This design was run with modified .lib files in place of the original ASAP7 PDK's. Gate delays, capacitances and power were changed (see the excerpt below), so these are not the results of the original ASAP7. The PDK's .lef, .gds and wire RC files are unchanged.

`src/rtl/move_sched_if.sv`:
```
// Collision-checker and movement-datapath bus shared by the
// frame sequencer (master) and the physics units (slave).
interface move_sched_if;
   logic       coll_req;
   logic       coll_char;
   logic       coll_ack;
   logic [1:0] coll_state_in;
   logic [1:0] move_en;
   logic [9:0] cur_x;
   logic [8:0] cur_y;
   logic [1:0] collision_state;
   logic [9:0] new_x;
   logic [8:0] new_y;

   modport master (
      output coll_req, coll_char, move_en,
      output cur_x, cur_y, collision_state,
      input  coll_ack, coll_state_in, new_x, new_y
   );

   modport slave (
      input  coll_req, coll_char, move_en,
      input  cur_x, cur_y, collision_state,
      output coll_ack, coll_state_in, new_x, new_y
   );
endinterface

```
`src/rtl/move_scheduler.sv`:
```
// Per-frame physics sequencer: time-shares one collision checker and
// one movement datapath between blue then red, owning their positions.
module move_scheduler #(
   parameter logic [9:0] BLUE_X0     = 10'd40,
   parameter logic [8:0] BLUE_Y0     = 9'd400,
   parameter logic [9:0] RED_X0      = 10'd80,
   parameter logic [8:0] RED_Y0      = 9'd400,
   parameter logic [7:0] ACK_TIMEOUT = 8'd63,
   parameter int         MOVE_LAT    = 2
) (
   input  logic         clk,
   input  logic         rst_n,
   input  logic         frame_tick,
   move_sched_if.master bus,
   output logic [9:0]   blue_x,
   output logic [8:0]   blue_y,
   output logic [9:0]   red_x,
   output logic [8:0]   red_y,
   output logic         busy,
   output logic         frame_done,
   output logic         overrun,
   output logic         ack_timeout
);
   typedef enum logic [2:0] {
      IDLE, REQ, MOVE, WAIT, COMMIT, DONE
   } state_t;

   localparam logic [7:0] TO_LAST = 8'(ACK_TIMEOUT - 8'd1);
   localparam logic [7:0] WAIT_LAST =
      8'((MOVE_LAT > 1) ? MOVE_LAT - 2 : 0);

   state_t     state, state_nx;
   logic       ch, ch_nx;
   logic [7:0] cnt, cnt_nx;
   logic [1:0] blue_cs, red_cs;
   logic       req_to;

   assign req_to = !bus.coll_ack && (cnt == TO_LAST);

   always_ff @(posedge clk or negedge rst_n) begin
      if (!rst_n) begin
         state <= IDLE;
         ch    <= 1'b0;
         cnt   <= '0;
      end else begin
         state <= state_nx;
         ch    <= ch_nx;
         cnt   <= cnt_nx;
      end
   end

   always_comb begin
      state_nx = state;
      ch_nx    = ch;
      cnt_nx   = cnt;
      unique case (state)
         IDLE: begin
            if (frame_tick) begin
               state_nx = REQ;
               ch_nx    = 1'b0;
               cnt_nx   = '0;
            end
         end
         REQ: begin
            if (bus.coll_ack || req_to) begin
               state_nx = MOVE;
               cnt_nx   = '0;
            end else begin
               cnt_nx = cnt + 8'd1;
            end
         end
         MOVE: begin
            // a one-cycle datapath needs no wait slot at all
            state_nx = (MOVE_LAT > 1) ? WAIT : COMMIT;
            cnt_nx   = '0;
         end
         WAIT: begin
            if (cnt == WAIT_LAST) begin
               state_nx = COMMIT;
               cnt_nx   = '0;
            end else begin
               cnt_nx = cnt + 8'd1;
            end
         end
         COMMIT: begin
            cnt_nx = '0;
            if (!ch) begin
               ch_nx    = 1'b1;
               state_nx = REQ;
            end else begin
               state_nx = DONE;
            end
         end
         DONE:    state_nx = IDLE;
         default: state_nx = IDLE;
      endcase
   end

   always_ff @(posedge clk or negedge rst_n) begin
      if (!rst_n) begin
         blue_x      <= BLUE_X0;
         blue_y      <= BLUE_Y0;
         red_x       <= RED_X0;
         red_y       <= RED_Y0;
         blue_cs     <= '0;
         red_cs      <= '0;
         overrun     <= 1'b0;
         ack_timeout <= 1'b0;
      end else begin
         if (frame_tick && state != IDLE)
            overrun <= 1'b1;
         if (state == REQ) begin
            if (bus.coll_ack) begin
               if (ch) red_cs  <= bus.coll_state_in;
               else    blue_cs <= bus.coll_state_in;
            end else if (req_to) begin
               if (ch) red_cs  <= 2'b00;
               else    blue_cs <= 2'b00;
               ack_timeout <= 1'b1;
            end
         end
         if (state == COMMIT) begin
            if (ch) begin
               red_x <= bus.new_x;
               red_y <= bus.new_y;
            end else begin
               blue_x <= bus.new_x;
               blue_y <= bus.new_y;
            end
         end
      end
   end

   assign bus.coll_req        = (state == REQ);
   assign bus.coll_char       = ch;
   assign bus.move_en         = (state == MOVE) ? (ch ? 2'b10 : 2'b01)
                                                : 2'b00;
   assign bus.cur_x           = ch ? red_x  : blue_x;
   assign bus.cur_y           = ch ? red_y  : blue_y;
   assign bus.collision_state = ch ? red_cs : blue_cs;
   assign busy                = (state != IDLE);
   assign frame_done          = (state == DONE);
endmodule

```
`src/flat_wrapper.sv`:
```
// flat-port wrapper written by rule: the top's interface ports become plain ports
module move_scheduler_flat 
#(
   parameter logic [9:0] BLUE_X0     = 10'd40,
   parameter logic [8:0] BLUE_Y0     = 9'd400,
   parameter logic [9:0] RED_X0      = 10'd80,
   parameter logic [8:0] RED_Y0      = 9'd400,
   parameter logic [7:0] ACK_TIMEOUT = 8'd63,
   parameter int         MOVE_LAT    = 2
)
  (clk, rst_n, frame_tick, blue_x, blue_y, red_x, red_y, busy, frame_done, overrun, ack_timeout, bus_coll_req, bus_coll_char, bus_move_en, bus_cur_x, bus_cur_y, bus_collision_state, bus_coll_ack, bus_coll_state_in, bus_new_x, bus_new_y);
  move_sched_if bus_i ();
  input  logic clk;
  input  logic rst_n;
  input  logic frame_tick;
  output logic [9:0] blue_x;
  output logic [8:0] blue_y;
  output logic [9:0] red_x;
  output logic [8:0] red_y;
  output logic busy;
  output logic frame_done;
  output logic overrun;
  output logic ack_timeout;
  output wire logic [$bits(bus_i.coll_req)-1:0] bus_coll_req;
  output wire logic [$bits(bus_i.coll_char)-1:0] bus_coll_char;
  output wire logic [$bits(bus_i.move_en)-1:0] bus_move_en;
  output wire logic [$bits(bus_i.cur_x)-1:0] bus_cur_x;
  output wire logic [$bits(bus_i.cur_y)-1:0] bus_cur_y;
  output wire logic [$bits(bus_i.collision_state)-1:0] bus_collision_state;
  input wire logic [$bits(bus_i.coll_ack)-1:0] bus_coll_ack;
  input wire logic [$bits(bus_i.coll_state_in)-1:0] bus_coll_state_in;
  input wire logic [$bits(bus_i.new_x)-1:0] bus_new_x;
  input wire logic [$bits(bus_i.new_y)-1:0] bus_new_y;
  assign bus_coll_req = bus_i.coll_req;
  assign bus_coll_char = bus_i.coll_char;
  assign bus_move_en = bus_i.move_en;
  assign bus_cur_x = bus_i.cur_x;
  assign bus_cur_y = bus_i.cur_y;
  assign bus_collision_state = bus_i.collision_state;
  assign bus_i.coll_ack = bus_coll_ack;
  assign bus_i.coll_state_in = bus_coll_state_in;
  assign bus_i.new_x = bus_new_x;
  assign bus_i.new_y = bus_new_y;
  move_scheduler #(.BLUE_X0(BLUE_X0), .BLUE_Y0(BLUE_Y0), .RED_X0(RED_X0), .RED_Y0(RED_Y0), .ACK_TIMEOUT(ACK_TIMEOUT), .MOVE_LAT(MOVE_LAT)) u_core (.clk(clk), .rst_n(rst_n), .frame_tick(frame_tick), .bus(bus_i), .blue_x(blue_x), .blue_y(blue_y), .red_x(red_x), .red_y(red_y), .busy(busy), .frame_done(frame_done), .overrun(overrun), .ack_timeout(ack_timeout));
endmodule
```
`config.mk`:
```
export PLATFORM = asap7
export DESIGN_NAME = move_scheduler_flat
export DESIGN_NICKNAME = d
export VERILOG_FILES = /design/src/rtl/move_sched_if.sv /design/src/rtl/move_scheduler.sv /design/src/flat_wrapper.sv
export SDC_FILE = /design/constraint.sdc
export NUM_CORES = 1
export LEC_CHECK = 0
export BUFFER_PORTS_ARGS = -buffer_cell BUFx2_ASAP7_75t_R
export CAP_MARGIN = 10
export CORE_MARGIN = 2.5
export CORE_UTILIZATION = 32
export CORNER = TC
export CTS_CLUSTER_SIZE = 20
export DETAILED_ROUTE_END_ITERATION = 16
export GPL_TIMING_DRIVEN = 0
export PLACE_DENSITY = 0.65
export SETUP_SLACK_MARGIN = 15.0
export SLEW_MARGIN = 20
export SYNTH_ARGS = -nofsm -noshare
export SYNTH_HDL_FRONTEND = slang
export SYNTH_SLANG_ARGS = --single-unit
export TC_NLDM_LIB_FILES = /design/modified/asap7sc7p5t_AO_RVT_TT_nldm_211120.lib /design/modified/asap7sc7p5t_INVBUF_RVT_TT_nldm_220122.lib /design/modified/asap7sc7p5t_OA_RVT_TT_nldm_211120.lib /design/modified/asap7sc7p5t_SIMPLE_RVT_TT_nldm_211120.lib /design/modified/asap7sc7p5t_SEQ_RVT_TT_nldm_220123.lib
```
`constraint.sdc`:
```
# times in ps, capacitances in fF
create_clock -name clk -period 310 [get_ports clk]
set_clock_uncertainty 20 [all_clocks]
set_input_delay 0 -clock clk [delete_from_list [all_inputs] [get_ports clk]]
set_output_delay 0 -clock clk [all_outputs]
set_load 1 [all_outputs]
```
`asap7_excerpts/config.mk`:
```
# Some lines of asap7/config.mk
# A value set with ?= is a default, which the design's own settings replace.
export DONT_USE_CELLS          = *x1p*_ASAP7* *xp*_ASAP7*
export DONT_USE_CELLS          += SDF* ICG*
export PLACE_DENSITY ?= 0.60
export MIN_ROUTING_LAYER       ?= M2
export MIN_CLK_ROUTING_LAYER   ?= M4
export MAX_ROUTING_LAYER       ?= M7
```
`asap7_excerpts/tech.lef`:
```
# Some lines of asap7/lef/asap7_tech_1x_201209.lef
LAYER M2
  TYPE ROUTING ;
  DIRECTION HORIZONTAL ;
  WIDTH 0.018 ;
  PITCH 0.045 0.036 ;
END M2
LAYER M3
  TYPE ROUTING ;
  DIRECTION VERTICAL ;
  PITCH 0.036 ;
  WIDTH 0.018 ;
END M3
LAYER M4
  TYPE ROUTING ;
  DIRECTION HORIZONTAL ;
  PITCH 0.048 ;
  WIDTH 0.024 ;
END M4
LAYER M5
  TYPE ROUTING ;
  DIRECTION VERTICAL ;
  PITCH 0.048 ;
  WIDTH 0.024 ;
END M5
LAYER M6
  TYPE ROUTING ;
  DIRECTION HORIZONTAL ;
  PITCH 0.064 ;
  WIDTH 0.032 ;
END M6
LAYER M7
  TYPE ROUTING ;
  DIRECTION VERTICAL ;
  PITCH 0.064 ;
  WIDTH 0.032 ;
  TYPE ROUTING ;
  DIRECTION VERTICAL ;
END M7
# Some lines of asap7/lef/asap7sc7p5t_28_R_1x_220121a.lef
SITE asap7sc7p5t
  CLASS CORE ;
  SIZE 0.054 BY 0.270 ;
END asap7sc7p5t
```
`asap7_excerpts/setRC.tcl`:
```
# Some lines of asap7/setRC.tcl
# Resistance in kohm and capacitance in fF, per um of wire. Final timing uses extracted values instead.
set_layer_rc -layer M2 -resistance 4.62311E-02 -capacitance 1.84542E-01
set_layer_rc -layer M3 -resistance 3.63251E-02 -capacitance 1.53955E-01
set_layer_rc -layer M4 -resistance 2.03083E-02 -capacitance 1.89434E-01
set_layer_rc -layer M5 -resistance 1.93005E-02 -capacitance 1.71593E-01
set_layer_rc -layer M6 -resistance 1.18619E-02 -capacitance 1.76146E-01
set_layer_rc -layer M7 -resistance 1.25311E-02 -capacitance 1.47030E-01
set_wire_rc -signal -resistance 3.23151E-02 -capacitance 1.73323E-01
set_wire_rc -clock -resistance 5.13971E-02 -capacitance 1.44549E-01
```
`asap7_excerpts/modified/cells.lib`:
```
/* Modified .lib (not the original ASAP7 values) */
/* Excerpt of the modified library that the flow read. It holds, for a selection of cell families,
   the type with the most total area after synthesis of run 1. Some cells of the worst setup path
   after layout of run 1 are included. Delay tables are given for some arcs of that path, cut to the
   rows and columns near its slews and loads. Where several tables fit an arc's edges, the slowest
   sets its delay; tables that set no delay on this path are left out. The other tables are samples,
   cut to their first index points. All files have the units and conditions of the first. Other
   cells, attributes and tables are omitted. */
/* /design/modified/asap7sc7p5t_AO_RVT_TT_nldm_211120.lib (modified) */
library (asap7sc7p5t_AO_RVT_TT_nldm_211120) {
  delay_model : table_lookup;
  capacitive_load_unit (1,ff);
  leakage_power_unit : "1pW";
  time_unit : "1ps";
  voltage_unit : "1V";
  nom_voltage : 0.7;
  lu_table_template (delay_template_7x7_x1) {
    variable_1 : input_net_transition;
    variable_2 : total_output_net_capacitance;
  }
  power_lut_template (power_template_7x7_x1) {
    variable_1 : input_transition_time;
    variable_2 : total_output_net_capacitance;
  }
  cell (AO21x1_ASAP7_75t_R) {
    area : 0.08748;
    leakage_power () {
      value : 355.506;
    }
    pin (Y) {
      direction : output;
      function : "(A1 * A2) + (B)";
      timing () {
        related_pin : "A1";
        timing_sense : positive_unate;
        timing_type : combinational;
        cell_fall (delay_template_7x7_x1) {
          index_1 ("5, 10, 20");
          index_2 ("0.72, 1.44, 2.88");
          values ( \
            "19.5061, 22.5135, 27.7198", \
            "20.9568, 23.9681, 29.1842", \
            "24.183, 27.1826, 32.4018" \
          );
        }
      }
      internal_power () {
        related_pin : "B";
        when : "(!A1 * !A2)";
        rise_power (power_template_7x7_x1) {
          index_1 ("5, 10");
          index_2 ("0.72, 1.44, 2.88");
          values ( \
            "0.0909648, 0.0946134, 0.0976005", \
            "0.0872208, 0.0906633, 0.0937602" \
          );
        }
      }
    }
    pin (A1) {
      direction : input;
      capacitance : 0.43926;
    }
    pin (A2) {
      direction : input;
      capacitance : 0.450316;
    }
    pin (B) {
      direction : input;
      capacitance : 0.450882;
    }
  }
}
/* /design/modified/asap7sc7p5t_INVBUF_RVT_TT_nldm_220122.lib (modified) */
library (asap7sc7p5t_INVBUF_RVT_TT_nldm_211120) {
  lu_table_template (delay_template_7x7_x1) {
    variable_1 : input_net_transition;
    variable_2 : total_output_net_capacitance;
  }
  cell (BUFx2_ASAP7_75t_R) {
    area : 0.0729;
    leakage_power () {
      value : 387.45;
    }
    pin (Y) {
      direction : output;
      function : "A";
    }
    pin (A) {
      direction : input;
      capacitance : 0.395366;
    }
  }
  cell (BUFx3_ASAP7_75t_R) {
    area : 0.08748;
    pin (Y) {
      direction : output;
      function : "A";
      timing () {
        related_pin : "A";
        timing_sense : positive_unate;
        timing_type : combinational;
        cell_fall (delay_template_7x7_x1) {
          index_1 ("20, 40");
          index_2 ("2.88, 5.76, 11.52");
          values ( \
            "21.8128, 25.1755, 31.0285", \
            "27.5018, 30.9761, 37.0038" \
          );
        }
      }
    }
    pin (A) {
      direction : input;
      capacitance : 0.465897;
    }
  }
  cell (INVx1_ASAP7_75t_R) {
    area : 0.04374;
    leakage_power () {
      value : 68.5528;
    }
    pin (Y) {
      direction : output;
      function : "!A";
      timing () {
        related_pin : "A";
        timing_sense : negative_unate;
        timing_type : combinational;
        cell_rise (delay_template_7x7_x1) {
          index_1 ("5, 10, 20");
          index_2 ("0.72, 1.44, 2.88");
          values ( \
            "6.35458, 9.05395, 14.3295", \
            "8.00341, 10.6866, 15.9279", \
            "10.6657, 14.0471, 19.4714" \
          );
        }
      }
    }
    pin (A) {
      direction : input;
      capacitance : 0.446348;
    }
  }
}
/* /design/modified/asap7sc7p5t_OA_RVT_TT_nldm_211120.lib (modified) */
library (asap7sc7p5t_OA_RVT_TT_nldm_211120) {
  lu_table_template (delay_template_7x7_x1) {
    variable_1 : input_net_transition;
    variable_2 : total_output_net_capacitance;
  }
  cell (OA211x2_ASAP7_75t_R) {
    area : 0.11664;
    pin (Y) {
      direction : output;
      function : "(A1 * B * C) + (A2 * B * C)";
      timing () {
        related_pin : "B";
        timing_sense : positive_unate;
        timing_type : combinational;
        when : "(A1 * A2 * C)";
        cell_fall (delay_template_7x7_x1) {
          index_1 ("5, 10, 20");
          index_2 ("1.44, 2.88, 5.76");
          values ( \
            "35.4409, 39.4901, 45.9825", \
            "37.2038, 41.2869, 47.741", \
            "40.5372, 44.6006, 51.0984" \
          );
        }
      }
    }
    pin (A1) {
      direction : input;
      capacitance : 0.341664;
    }
    pin (A2) {
      direction : input;
      capacitance : 0.361836;
    }
    pin (B) {
      direction : input;
      capacitance : 0.275668;
    }
    pin (C) {
      direction : input;
      capacitance : 0.283118;
    }
  }
  cell (OA21x2_ASAP7_75t_R) {
    area : 0.10206;
    leakage_power () {
      value : 254.285;
    }
    pin (Y) {
      direction : output;
      function : "(A1 * B) + (A2 * B)";
    }
    pin (A1) {
      direction : input;
      capacitance : 0.388279;
    }
    pin (A2) {
      direction : input;
      capacitance : 0.409424;
    }
    pin (B) {
      direction : input;
      capacitance : 0.400858;
    }
  }
}
/* /design/modified/asap7sc7p5t_SIMPLE_RVT_TT_nldm_211120.lib (modified) */
library (asap7sc7p5t_SIMPLE_RVT_TT_nldm_211120) {
  lu_table_template (delay_template_7x7_x1) {
    variable_1 : input_net_transition;
    variable_2 : total_output_net_capacitance;
  }
  power_lut_template (power_template_7x7_x1) {
    variable_1 : input_transition_time;
    variable_2 : total_output_net_capacitance;
  }
  cell (AND2x2_ASAP7_75t_R) {
    area : 0.08748;
    leakage_power () {
      value : 202.211;
    }
    pin (Y) {
      direction : output;
      function : "(A * B)";
    }
    pin (A) {
      direction : input;
      capacitance : 0.401161;
    }
    pin (B) {
      direction : input;
      capacitance : 0.436847;
    }
  }
  cell (AND2x4_ASAP7_75t_R) {
    area : 0.1458;
    pin (Y) {
      direction : output;
      function : "(A * B)";
      timing () {
        related_pin : "B";
        timing_sense : positive_unate;
        timing_type : combinational;
        cell_rise (delay_template_7x7_x1) {
          index_1 ("10, 20, 40");
          index_2 ("2.88, 5.76");
          values ( \
            "18.161, 21.3832", \
            "21.0394, 24.2534", \
            "25.4453, 28.7398" \
          );
        }
      }
    }
    pin (A) {
      direction : input;
      capacitance : 0.848941;
    }
    pin (B) {
      direction : input;
      capacitance : 0.818726;
    }
  }
  cell (NAND2x1_ASAP7_75t_R) {
    area : 0.08748;
    leakage_power () {
      value : 229.001;
    }
    pin (Y) {
      direction : output;
      function : "(!A) + (!B)";
    }
    pin (A) {
      direction : input;
      capacitance : 0.841656;
    }
    pin (B) {
      direction : input;
      capacitance : 0.841781;
    }
  }
  cell (NAND2x2_ASAP7_75t_R) {
    area : 0.1458;
    pin (Y) {
      direction : output;
      function : "(!A) + (!B)";
      timing () {
        related_pin : "B";
        timing_sense : negative_unate;
        timing_type : combinational;
        cell_rise (delay_template_7x7_x1) {
          index_1 ("10, 20");
          index_2 ("1.44, 2.88");
          values ( \
            "12.251, 15.8814", \
            "16.0065, 20.134" \
          );
        }
      }
    }
    pin (A) {
      direction : input;
      capacitance : 1.63374;
    }
    pin (B) {
      direction : input;
      capacitance : 1.73359;
    }
  }
  cell (NOR2x1_ASAP7_75t_R) {
    area : 0.08748;
    leakage_power () {
      value : 124.735;
    }
    pin (Y) {
      direction : output;
      function : "(!A * !B)";
      timing () {
        related_pin : "A";
        timing_sense : negative_unate;
        timing_type : combinational;
        cell_rise (delay_template_7x7_x1) {
          index_1 ("5, 10");
          index_2 ("0.72, 1.44, 2.88");
          values ( \
            "9.21118, 11.9957, 17.4812", \
            "10.7035, 13.51, 19.024" \
          );
        }
      }
      internal_power () {
        related_pin : "B";
        rise_power (power_template_7x7_x1) {
          index_1 ("5, 10");
          index_2 ("0.72, 1.44");
          values ( \
            "0.193869, 0.197668", \
            "0.187722, 0.193569" \
          );
        }
      }
    }
    pin (A) {
      direction : input;
      capacitance : 0.941278;
    }
    pin (B) {
      direction : input;
      capacitance : 0.956149;
    }
  }
  cell (OR3x1_ASAP7_75t_R) {
    area : 0.08748;
    leakage_power () {
      value : 156.083;
    }
    pin (Y) {
      direction : output;
      function : "(A) + (B) + (C)";
      timing () {
        related_pin : "A";
        timing_sense : positive_unate;
        timing_type : combinational;
        cell_rise (delay_template_7x7_x1) {
          index_1 ("5, 10, 20");
          index_2 ("0.72, 1.44, 2.88");
          values ( \
            "8.24891, 10.1463, 13.752", \
            "9.28785, 11.1816, 14.7931", \
            "11.0703, 12.9687, 16.5841" \
          );
        }
      }
    }
    pin (A) {
      direction : input;
      capacitance : 0.449547;
    }
    pin (B) {
      direction : input;
      capacitance : 0.420327;
    }
    pin (C) {
      direction : input;
      capacitance : 0.420544;
    }
  }
  cell (TIEHIx1_ASAP7_75t_R) {
    area : 0.04374;
    leakage_power () {
      value : 2.26223;
    }
    pin (H) {
      direction : output;
      function : "1";
    }
  }
  cell (XNOR2x1_ASAP7_75t_R) {
    area : 0.17496;
    leakage_power () {
      value : 587.84;
    }
    pin (Y) {
      direction : output;
      function : "(A * B) + (!A * !B)";
      timing () {
        related_pin : "B";
        timing_sense : positive_unate;
        timing_type : combinational;
        when : "A";
        cell_rise (delay_template_7x7_x1) {
          index_1 ("10, 20, 40");
          index_2 ("0.72, 1.44");
          values ( \
            "22.357, 24.622", \
            "24.8834, 27.0947", \
            "28.9521, 31.2604" \
          );
        }
      }
    }
    pin (A) {
      direction : input;
      capacitance : 1.12447;
    }
    pin (B) {
      direction : input;
      capacitance : 1.1221;
    }
  }
}
/* /design/modified/asap7sc7p5t_SEQ_RVT_TT_nldm_220123.lib (modified) */
library (asap7sc7p5t_SEQ_RVT_TT_nldm_220123) {
  lu_table_template (delay_template_7x7) {
    variable_1 : input_net_transition;
    variable_2 : total_output_net_capacitance;
  }
  power_lut_template (passive_power_template_7x1) {
    variable_1 : input_transition_time;
  }
  cell (DFFASRHQNx1_ASAP7_75t_R) {
    area : 0.37908;
    leakage_power () {
      value : 712.731;
    }
    pin (QN) {
      direction : output;
      function : "IQN";
      timing () {
        related_pin : "CLK";
        timing_sense : non_unate;
        timing_type : rising_edge;
        cell_fall (delay_template_7x7) {
          index_1 ("10, 20, 40");
          index_2 ("1.44, 2.88");
          values ( \
            "53.8721, 62.0509", \
            "56.8952, 65.0756", \
            "61.9937, 70.1765" \
          );
        }
      }
    }
    pin (CLK) {
      direction : input;
      capacitance : 0.467528;
      internal_power () {
        when : "(!D * !RESETN * !SETN * !QN)";
        rise_power (passive_power_template_7x1) {
          index_1 ("5, 10, 20");
          values ( \
            "0.202931, 0.200722, 0.197013" \
          );
        }
      }
    }
    pin (D) {
      direction : input;
      capacitance : 0.567296;
    }
    pin (RESETN) {
      direction : input;
      capacitance : 0.747188;
    }
    pin (SETN) {
      direction : input;
      capacitance : 1.09024;
    }
    ff (IQN,IQNN) {
      clear : "!SETN";
      clocked_on : "CLK";
      next_state : "!D";
      preset : "!RESETN";
    }
  }
}
```
Results with the modified .lib:
; Cells and area after synthesis of run 1, for the excerpt's cell types
[synth_cells_by_type]
columns = cell_type, count, total_area_um2
row1 = DFFASRHQNx1, 56, 21.228
row2 = AO21x1, 43, 3.762
row3 = NOR2x1, 42, 3.674
row4 = BUFx2, 41, 2.989
row5 = OA21x2, 25, 2.552
row6 = INVx1, 57, 2.493
row7 = NAND2x1, 22, 1.925
row8 = AND2x2, 7, 0.612
row9 = XNOR2x1, 3, 0.525
row10 = AND2x4, 3, 0.437
row11 = BUFx3, 4, 0.350
row12 = OR3x1, 4, 0.350
row13 = NAND2x2, 2, 0.292
row14 = OA211x2, 1, 0.117
row15 = TIEHIx1, 1, 0.044
row16 = types not in the excerpt (16), 38, 4.505
row17 = total, 349, 45.854

; Cell delays on the worst setup path of the routed design of run 1
; With extracted wires. A load is pins plus wire; the timer also models wire resistance, so a delay can differ from the table's value at that load.
[layout_launch]
kind = reg-to-reg
launch_clock_arrival_ps = 53.2
[layout_arcs]
columns = cell_type, arc, edges, wire_delay_in_ps, input_transition_ps, load_cap_fF, arc_delay_ps
row1 = DFFASRHQNx1, CLK->QN, rise->fall, 0.0, 26.6, 2.68, 65.5
row2 = BUFx3, A->Y, fall->fall, 0.1, 33.4, 5.39, 28.3
row3 = AO21x1, A1->Y, fall->fall, 0.6, 16.3, 2.00, 27.9
row4 = OA211x2, B->Y, fall->fall, 0.2, 19.1, 0.94, 38.8
row5 = BUFx6f, A->Y, fall->fall, 0.1, 13.7, 5.55, 18.7
row6 = NAND2x2, B->Y, fall->rise, 0.8, 10.6, 1.78, 13.3
row7 = XNOR2x1, B->Y, rise->rise, 0.1, 22.7, 1.05, 26.4
row8 = AND2x4, B->Y, rise->rise, 0.1, 20.5, 0.83, 18.9
[layout_path_end]
arrival_ps = 293.0
required_time_ps = 329.7
slack_ps = 36.7

Results with the modified .lib:
==> flow_results.org, run 1 <==
** Synthesis
- Yosys cell types :: 31
- Flip-flop and latch count after synthesis :: 56
- Number of warnings printed during yosys synthesis :: 1
- After synthesis the cells add up to about 46 um2.
- Fraction of the yosys area taken by sequential cells :: ~46%
- Proportion of netlist area held by the largest area contributor :: 46.30%
- Prevailing post-synth register cell :: DFFASRHQNx1
- In the synthesized netlist the async set-or-reset flop fraction comes to 100.0%.
- Among all cell types in the netlist, the one instantiated most often is INVx1.
- Syn_area_per_cell :: 0.1314 um2
- Synth area leader :: DFFASRHQNx1
- Sorting the synthesized cells by how often they occur yields 57 x INVx1, 56 x DFFASRHQNx1, 43 x AO21x1, 42 x NOR2x1, 41 x BUFx2.
- Top cells by area in the synthesized netlist :: DFFASRHQNx1 46%, AO21x1 8.2%, NOR2x1 8.0%
- Synthesis produced ~350 cells.

** Power and ir drop
- Part of the power in registers :: 25.6%
- Summed over all cells, the static leakage comes to 123.4 nW.
- Sw Share :: between 30% and 40%
- Across the VDD grid, the largest voltage drop is 0.005830 V.
- Clock power share :: 13.1%
- Cell internal power was estimated by the tool at 716.8 uW.
- Summed over all nets, the switching power comes to 418.3 uW.
- Power per cell area :: between 15000 and 20000 nW/um2
- Of the total power, combinational logic draws about three fifths.

** Final layout
- The repair_antennas step left the layout with diodes totalling 0.
- At the end of the flow, the number of nets in the layout was 645.
- Area delta synth->final :: 47.15%
- Share of the core filled with cells in the final layout :: 48.92%
- Layout cell share with drive strength beyond 1 :: 50.24%

** CTS
- In this run the number of H-tree levels came out at 2.
- The tree is rooted in a BUFx4.
- Count of hold buffers inserted by post-cts repair :: 118
- Setup fix buffers added after clock tree synthesis :: 0
- Counting the buffers created by CTS gives 5.
- CTS tree :: built
- CTS sink count :: 56
- The clock passes through at most 2 buffers.
- Insertion delay to the later sink of the worst-skew pair :: roughly 54 ps
- Clock input transition at the sequential cells of the worst setup and hold paths :: 29 ps
- Once the clock tree was built, the resizer swapped 0 gates to a different size.

** Timing
- Min cycle time layout :: 273.3 ps
- Setup repair after global routing left no endpoint under its margin.
- In this run the tightest slew margin relative to its limit is 39.97%.
- Final worst-path cycle share :: 88.16%
- For the final routed database, the setup TNS stands at 0 ps.
- Setup violations remaining at the end of the flow were counted as 0.
- The number of pins exceeding their max-slew limit in the final report is 0.
- The total count of hold-check failures in the final report is 0.
- At the pin with the least slew margin, the transition time is about 190 ps.
- Fmax :: 3.659 GHz

** Floorplanning
- The floorplan has 43 rows.
- For this configuration, the core starts out at a cell density of 33.25%.
- Die width :: 16.97 um
- The floorplan step defined a die boundary enclosing 288.0 um2.
- The total area inside the core boundary comes to between 100 and 150 um2.
- Measured along the y axis, the die boundary spans 16.97 um.
- For this design the top-level I/O count stands at 92.

** Setup path
- STA classifies the critical path startpoint as a flip-flop.
- Required time at the worst-slack endpoint :: 330 ps
- For flop-to-flop paths, the worst setup slack is 37 ps.
- In this run the worst path has a maximum fanout of 10.
- The worst setup path is of the reg2reg kind.
- Data arrives at the worst endpoint at 293 ps.
- The worst setup path is captured at a flip-flop.

** Job
- Across the run, the number of max-cap violations was 0.

** GRT
- In the global route stage, M4 resource usage came out at under 10%.
- Entering global routing, the biggest net connects 47 pins.
- Global routing used 5.311% of the available tracks.
- M3 track utilization from global routing :: roughly a tenth
- Global routing consumed, on the M2 layer, approximately 11% of the routing resources.
- Most heavily used metal layer in global routing :: M2
- Via count of the first global-routing pass :: 3751
- Overflow left after global routing :: 0
- Wire length of the first global-routing pass :: slightly below 2000 um

** Drt
- After detailed routing, the number of remaining DRC violations is 0.
- Antenna viol nets, final :: 0
- Drt first pass iters :: 4
- Wire length per cell :: 1.796 um
- After detailed routing, the total wire length is 1270 um.
- After the first detailed-routing iteration, the DRC count stood at 72.
- Post-DR vias/cell :: 5.625
- The routed layout has 3977 vias.

** Placement
- Number of buffers inserted by port buffering :: 90
- DP Wirelength :: 904.7 um
- The congestion estimate from routability-driven global placement came to 0.5265.

** Status
- The run finished with clean final reports.

** Worst hold path
- Class of the worst hold path :: in2async
[layer usage]
metal  up-vias  wire [um]  share of wire, %
M7           -          0                 0
M6           0          0                 0
M5           0         64               5.0
M4          49        157                12
M3         244        583                46
M2        2139        464                37
M1        1545          -                 -
[flip-flops by register name (all words and copies together) (netlist names)]
name / cells
u_core.blue_x: 10
u_core.red_x: 10
u_core.blue_y: 9
u_core.red_y: 9
u_core.cnt: 8
u_core.state: 3
u_core.blue_cs: 2
u_core.red_cs: 2
u_core.ack_timeout: 1
u_core.bus.coll_char: 1
u_core.overrun: 1
[power by group through the flow]
stage                     clock (mW)  sequential (mW)  combinational [mW]
final                          0.149            0.290               0.696
after CTS                      0.150            0.291               0.702
after global routing           0.156            0.296               0.744
after global placement             0            0.294               0.632
after detailed placement           0            0.295               0.637
after floorplan                    0            0.286               0.441
[cell type report]
| cell class | count | area (um2) |
|---|---|---|
| Fill cell | 733 | 70.45 |
| Sequential cell | 56 | 21.23 |
| Multi-Input combinational cell | 183 | 17.93 |
| Timing Repair Buffer | 209 | 15.24 |
| Buffer | 50 | 4.039 |
| Inverter | 59 | 2.610 |
| Tap cell | 86 | 2.508 |
| Tie cell | 56 | 2.449 |
| Clock buffer | 7 | 1.152 |
| Clock inverter | 1 | 0.3208 |
[critical path: stages (launching register included)]
cell	delay, ps
DFFASRHQNx1	66
BUFx3	28
AO21x1	28
OA211x2	39
BUFx6f	19
NAND2x2	13
XNOR2x1	26
AND2x4	19
[through the flow]
stage | setup WS [ps] | hold WS (ps) | area [um2] | cells | power (mW)
finish | 36.69 | 0.9584 | 67.48 | 707 | 1.135
global route | 26.13 | 0.8013 | 67.48 | 707 | 1.197
CTS | 37.06 | -10.54 | 67.40 | 706 | 1.143
detailed placement | 42.22 | 4.699 | 57.33 | 580 | 0.9323
global placement | 45.50 | 4.631 | 57.33 | 580 | 0.9258
floorplan | 52.62 | -44.00 | 48.26 | 404 | 0.7265
[worst paths after layout]
path                                      end                from  depth (start not counted)
hold reg to reg            u_core.ack_timeout  u_core.ack_timeout                          2
setup / recovery                u_core.cnt[4]     u_core.state[0]                          7
min in group clk              u_core.red_y[0]        bus_new_y[0]                          6
max in group asynchronous    u_core.blue_y[5]               rst_n                          6
hold / removal                u_core.red_y[8]               rst_n                          6
setup reg to reg                u_core.cnt[4]     u_core.state[0]                          7
[placed cells by master, fill, tap and decap left out, types with 2 or more instances in the layout]
cell and n:
NAND2x1 22, AO32x1 5, OA21x2 25, BUFx4 5, BUFx3 4, NAND2x2 2
OR3x1 4, BUFx6f 4, INVx1 57, AO21x1 43, AND5x1 2, AND2x4 3
AND2x2 7, INVx2 2, NOR2x1 42, XNOR2x1 3, TIEHIx1 56, AND3x1 7
AND4x1 3, OAI21x1 5, BUFx2 250, DFFASRHQNx1 56, OR4x1 2
[cells by family (layout without fill, tap and decap cells)]
logic type                after synthesis  count (layout)  synth area share [%]
and+or+nand+nor                        96              96                 19.71
DFF                                    56              56                 46.30
AOI/OAI and AO/OA                      83              83                 17.90
other                                   1              56               0.09539
buffers and inverters                 109             326                 14.50
xor gates and xnor gates                4               4                 1.494
(Power assumes the default switching activity.)
==> run 2: changes to the inputs <==
==> constraint.sdc (replaced) <==
# times in ps, capacitances in fF
create_clock -name clk -period 270 [get_ports clk]
set_clock_uncertainty 20 [all_clocks]
set_input_delay 0 -clock clk [delete_from_list [all_inputs] [get_ports clk]]
set_output_delay 0 -clock clk [all_outputs]
set_load 1 [all_outputs]
Results with the modified .lib:
==> flow_results.org, run 2 (same netlist as run 1, synthesis figures left out) <==
** Status
- The run finished with clean final reports.

** Floorplanning
- Total die area :: 288.0 um2 (unchanged)
- Die width :: 16.97 um (unchanged)
- # rows :: 43 (unchanged)
- The number of I/O pins is 92 (unchanged).
- Die outline height :: 16.97 um (unchanged)
- The core outline area was 137.9 um2 (unchanged).
- The initial core utilization came to 33.25% (unchanged).

** Setup path
- Startpoint of the worst register-to-register path :: u_core.state[0]
- Critical Path Start Type :: flip-flop
- Terminus of the critical flop-to-flop path :: u_core.cnt[0]
- STA classifies the critical path endpoint as a flip-flop.
- Minimum setup slack among reg-to-reg paths :: 19 ps (-17 ps)
- Crit path arrival time :: 270 ps (-23 ps)
- The peak fanout along the critical path came to 6 (-4).
- Critical setup path kind :: reg2reg
- Worst Reg-to-Reg Cells :: 8 (+1)
- Required time at the worst-slack endpoint :: 289 ps (-40 ps)

** GRT
- Wire length of the first global-routing pass :: 1982 um (+2.0%)
- Pin count of the biggest net entering global routing :: 47 (unchanged)
- Via count of the first global-routing pass :: 3715 (-0.96%)
- Overflow left after global routing :: 0 (unchanged)
- Global-route usage over all layers :: 5.352% (+0.042 points)

** Final layout
- The final cell count without fillers was 708 (+0.14%).
- From synthesis to final layout, the design area changed by 48.65%.
- Largest registers ranked by flip-flop count :: u_core.blue_x x10, u_core.red_x x10
- Most common cell after layout, fill and taps aside :: BUFx2
- The net total in the final layout came to 646 (+0.16%).
- The library cells used most frequently in the layout, excluding fill and tap cells, are 229 x BUFx2, 56 x DFFASRHQNx1, 56 x TIEHIx1, 55 x INVx1, 43 x AO21x1.
- Layout cell share with drive strength beyond 1 :: 50.80% (+0.56 points)
- # diodes :: 0 (unchanged)

** Placement
- The placer's final routability congestion estimate is 0.5325 (+1.1%).
- The post-DP HPWL is 897.5 um (-0.80%).
- Number of buffers inserted by port buffering :: 90 (unchanged)
- The placed cell count came to 580 (unchanged).
- The pre-CTS worst setup slack is 3.801 ps (-38.42 ps).

** CTS
- TritonCTS built the clock tree.
- The number of clock sinks came to 56 (unchanged).
- Total CTS buffers :: 5 (unchanged)
- Insertion delay to the later sink of the worst-skew pair :: 53 ps (about the same)
- Clock input transition at the sequential cells of the worst setup and hold paths :: 27 ps (-2 ps)
- Root buffer selected by CTS :: BUFx4
- CTS H-tree depth :: 2 (unchanged)
- The largest buffer count on any clock path was 2 (unchanged).

** Timing
- Final Hold Violating Endpoints :: 0 (unchanged)
- The final critical-path share of the clock period came to 92.86% (+4.7 points).
- Min cycle time layout :: 250.7 ps (-22.59 ps)
- The sum of negative setup slack was 0 ps (unchanged).
- The headroom to the max-slew limit is 39.63% (-0.34 points).
- The least setup slack across all paths after layout came to 19.29 ps (-17.41 ps).
- The worst slack on hold paths came to 2.105 ps (+1.147 ps).
- The slew at the pin closest to its max-slew limit is 193.2 ps (+1.095 ps).
- Setup repair after global routing could not meet its margin everywhere.
- Fmax :: 3.989 GHz (+9.0%)
- The number of pins exceeding their max-slew limit in the final report is 0 (unchanged).
- Final-report setup violation count :: 0 (unchanged)

** Drt
- The number of antenna-violating nets in the routed design is 0 (unchanged).
- Iteration-0 DRC count of the detailed router :: 66 (-8.3%)
- The total wirelength of the detailed-routed design came to 1252 um (-1.4%).
- Post-DR vias/cell :: 5.564 (-1.1%)
- The detail-routed net length per standard cell was 1.768 um (-1.6%).
- Overall via count from detail_route :: 3939 (-0.96%)
- Drt drc :: 0 (unchanged)
- Drt first pass iters :: 4 (unchanged)

** Worst hold path
- The startpoint identified for the worst hold timing path is bus_coll_ack.
- Hold path endpoint :: u_core.red_cs[1]
- The min-delay analysis places its worst path in the category in2reg.
- Hold path depth :: 5

** Power and ir drop
- Power per cell area :: 19320 nW/um2 (+15%)
- The worst supply voltage drop on vdd was 0.006089 V (+4.4%).
- The total power consumption of the routed design was 1.317 mW (+16%).
- Leakage power summed over all cells :: 129.1 nW (+4.7%)

** Job
- Number of max-capacitance violations reported :: 0 (unchanged)
## run 2: changes by cell type in the layout (fill, tap and decap cells not counted), moves of 2 or more
cell,before,now
BUFx6f,4,9
BUFx4f,1,4
BUFx3,4,18
INVx1,57,55
INVx2,2,4
BUFx2,250,229
## run 2: per-layer routing
layer  part of all wire [%]  vias to the layer above  routed length, um  GRT usage [%]
M7                        0                        -                  0              0
M6                        0                        0                  0              0
M5                      4.0                        0                 50          1.428
M4                       13                       40                159          2.527
M3                       45                      225                558          10.07
M2                       39                     2128                483          12.14
M1                        -                     1546                  -              -
## run 2: repair_timing
item,CTS,global route
pin swaps,4,6
endpoints found under the setup margin,37,47
endpoints found under the hold margin,100,0
hold buffers,104,0
setup buffers,5,11
gates resized for setup,9,14
## run 2: cell type report
type                    count  area (um2)
plain buffers              50       4.447
multi-input cells         183       18.15
clock inverters             1     0.07290
fillers                   728       69.77
clock buffers               7       1.064
repair buffers            210       15.60
inverters                  59       2.639
well taps                  86       2.508
tie cells                  56       2.449
flip-flops and latches     56       21.23
## run 2: per-stage QoR
step / instance area (um2) / utilization [%]
CTS: 66.76 / 48.40
finish: 68.16 / 49.42
detailed placement: 57.33 / 41.56
global route: 68.16 / 49.42
floorplan: 48.26 / -
global placement: 57.33 / 41.56
## run 2: how the worst max path moves through the flow
stage                         start       endpoint  cells after the start
2_1_floorplan       u_core.state[0]  u_core.cnt[4]                      7
3_3_place_gp        u_core.state[0]  u_core.cnt[4]                      7
3_5_place_dp        u_core.state[0]  u_core.cnt[4]                      7
4_1_cts             u_core.state[0]  u_core.cnt[4]                      7
5_1_grt        u_core.bus.coll_char   bus_cur_y[4]                      6
6_report            u_core.state[0]  u_core.cnt[0]                      8
## run 2: worst max-delay path, cell delays in order, from the launching register on
cell and delay [ps]:
DFFASRHQNx1 59, BUFx6f 21, BUFx6f 15, OR4x1 25, OA222x2 29, BUFx6f 18
NAND2x2 10, OA21x2 24, BUFx3 14
## run 2: where the power goes
part,switching [mW],internal [mW]
sequential,0.0727,0.257
combinational,0.330,0.500
clock,0.0759,0.0811
total,0.479,0.838
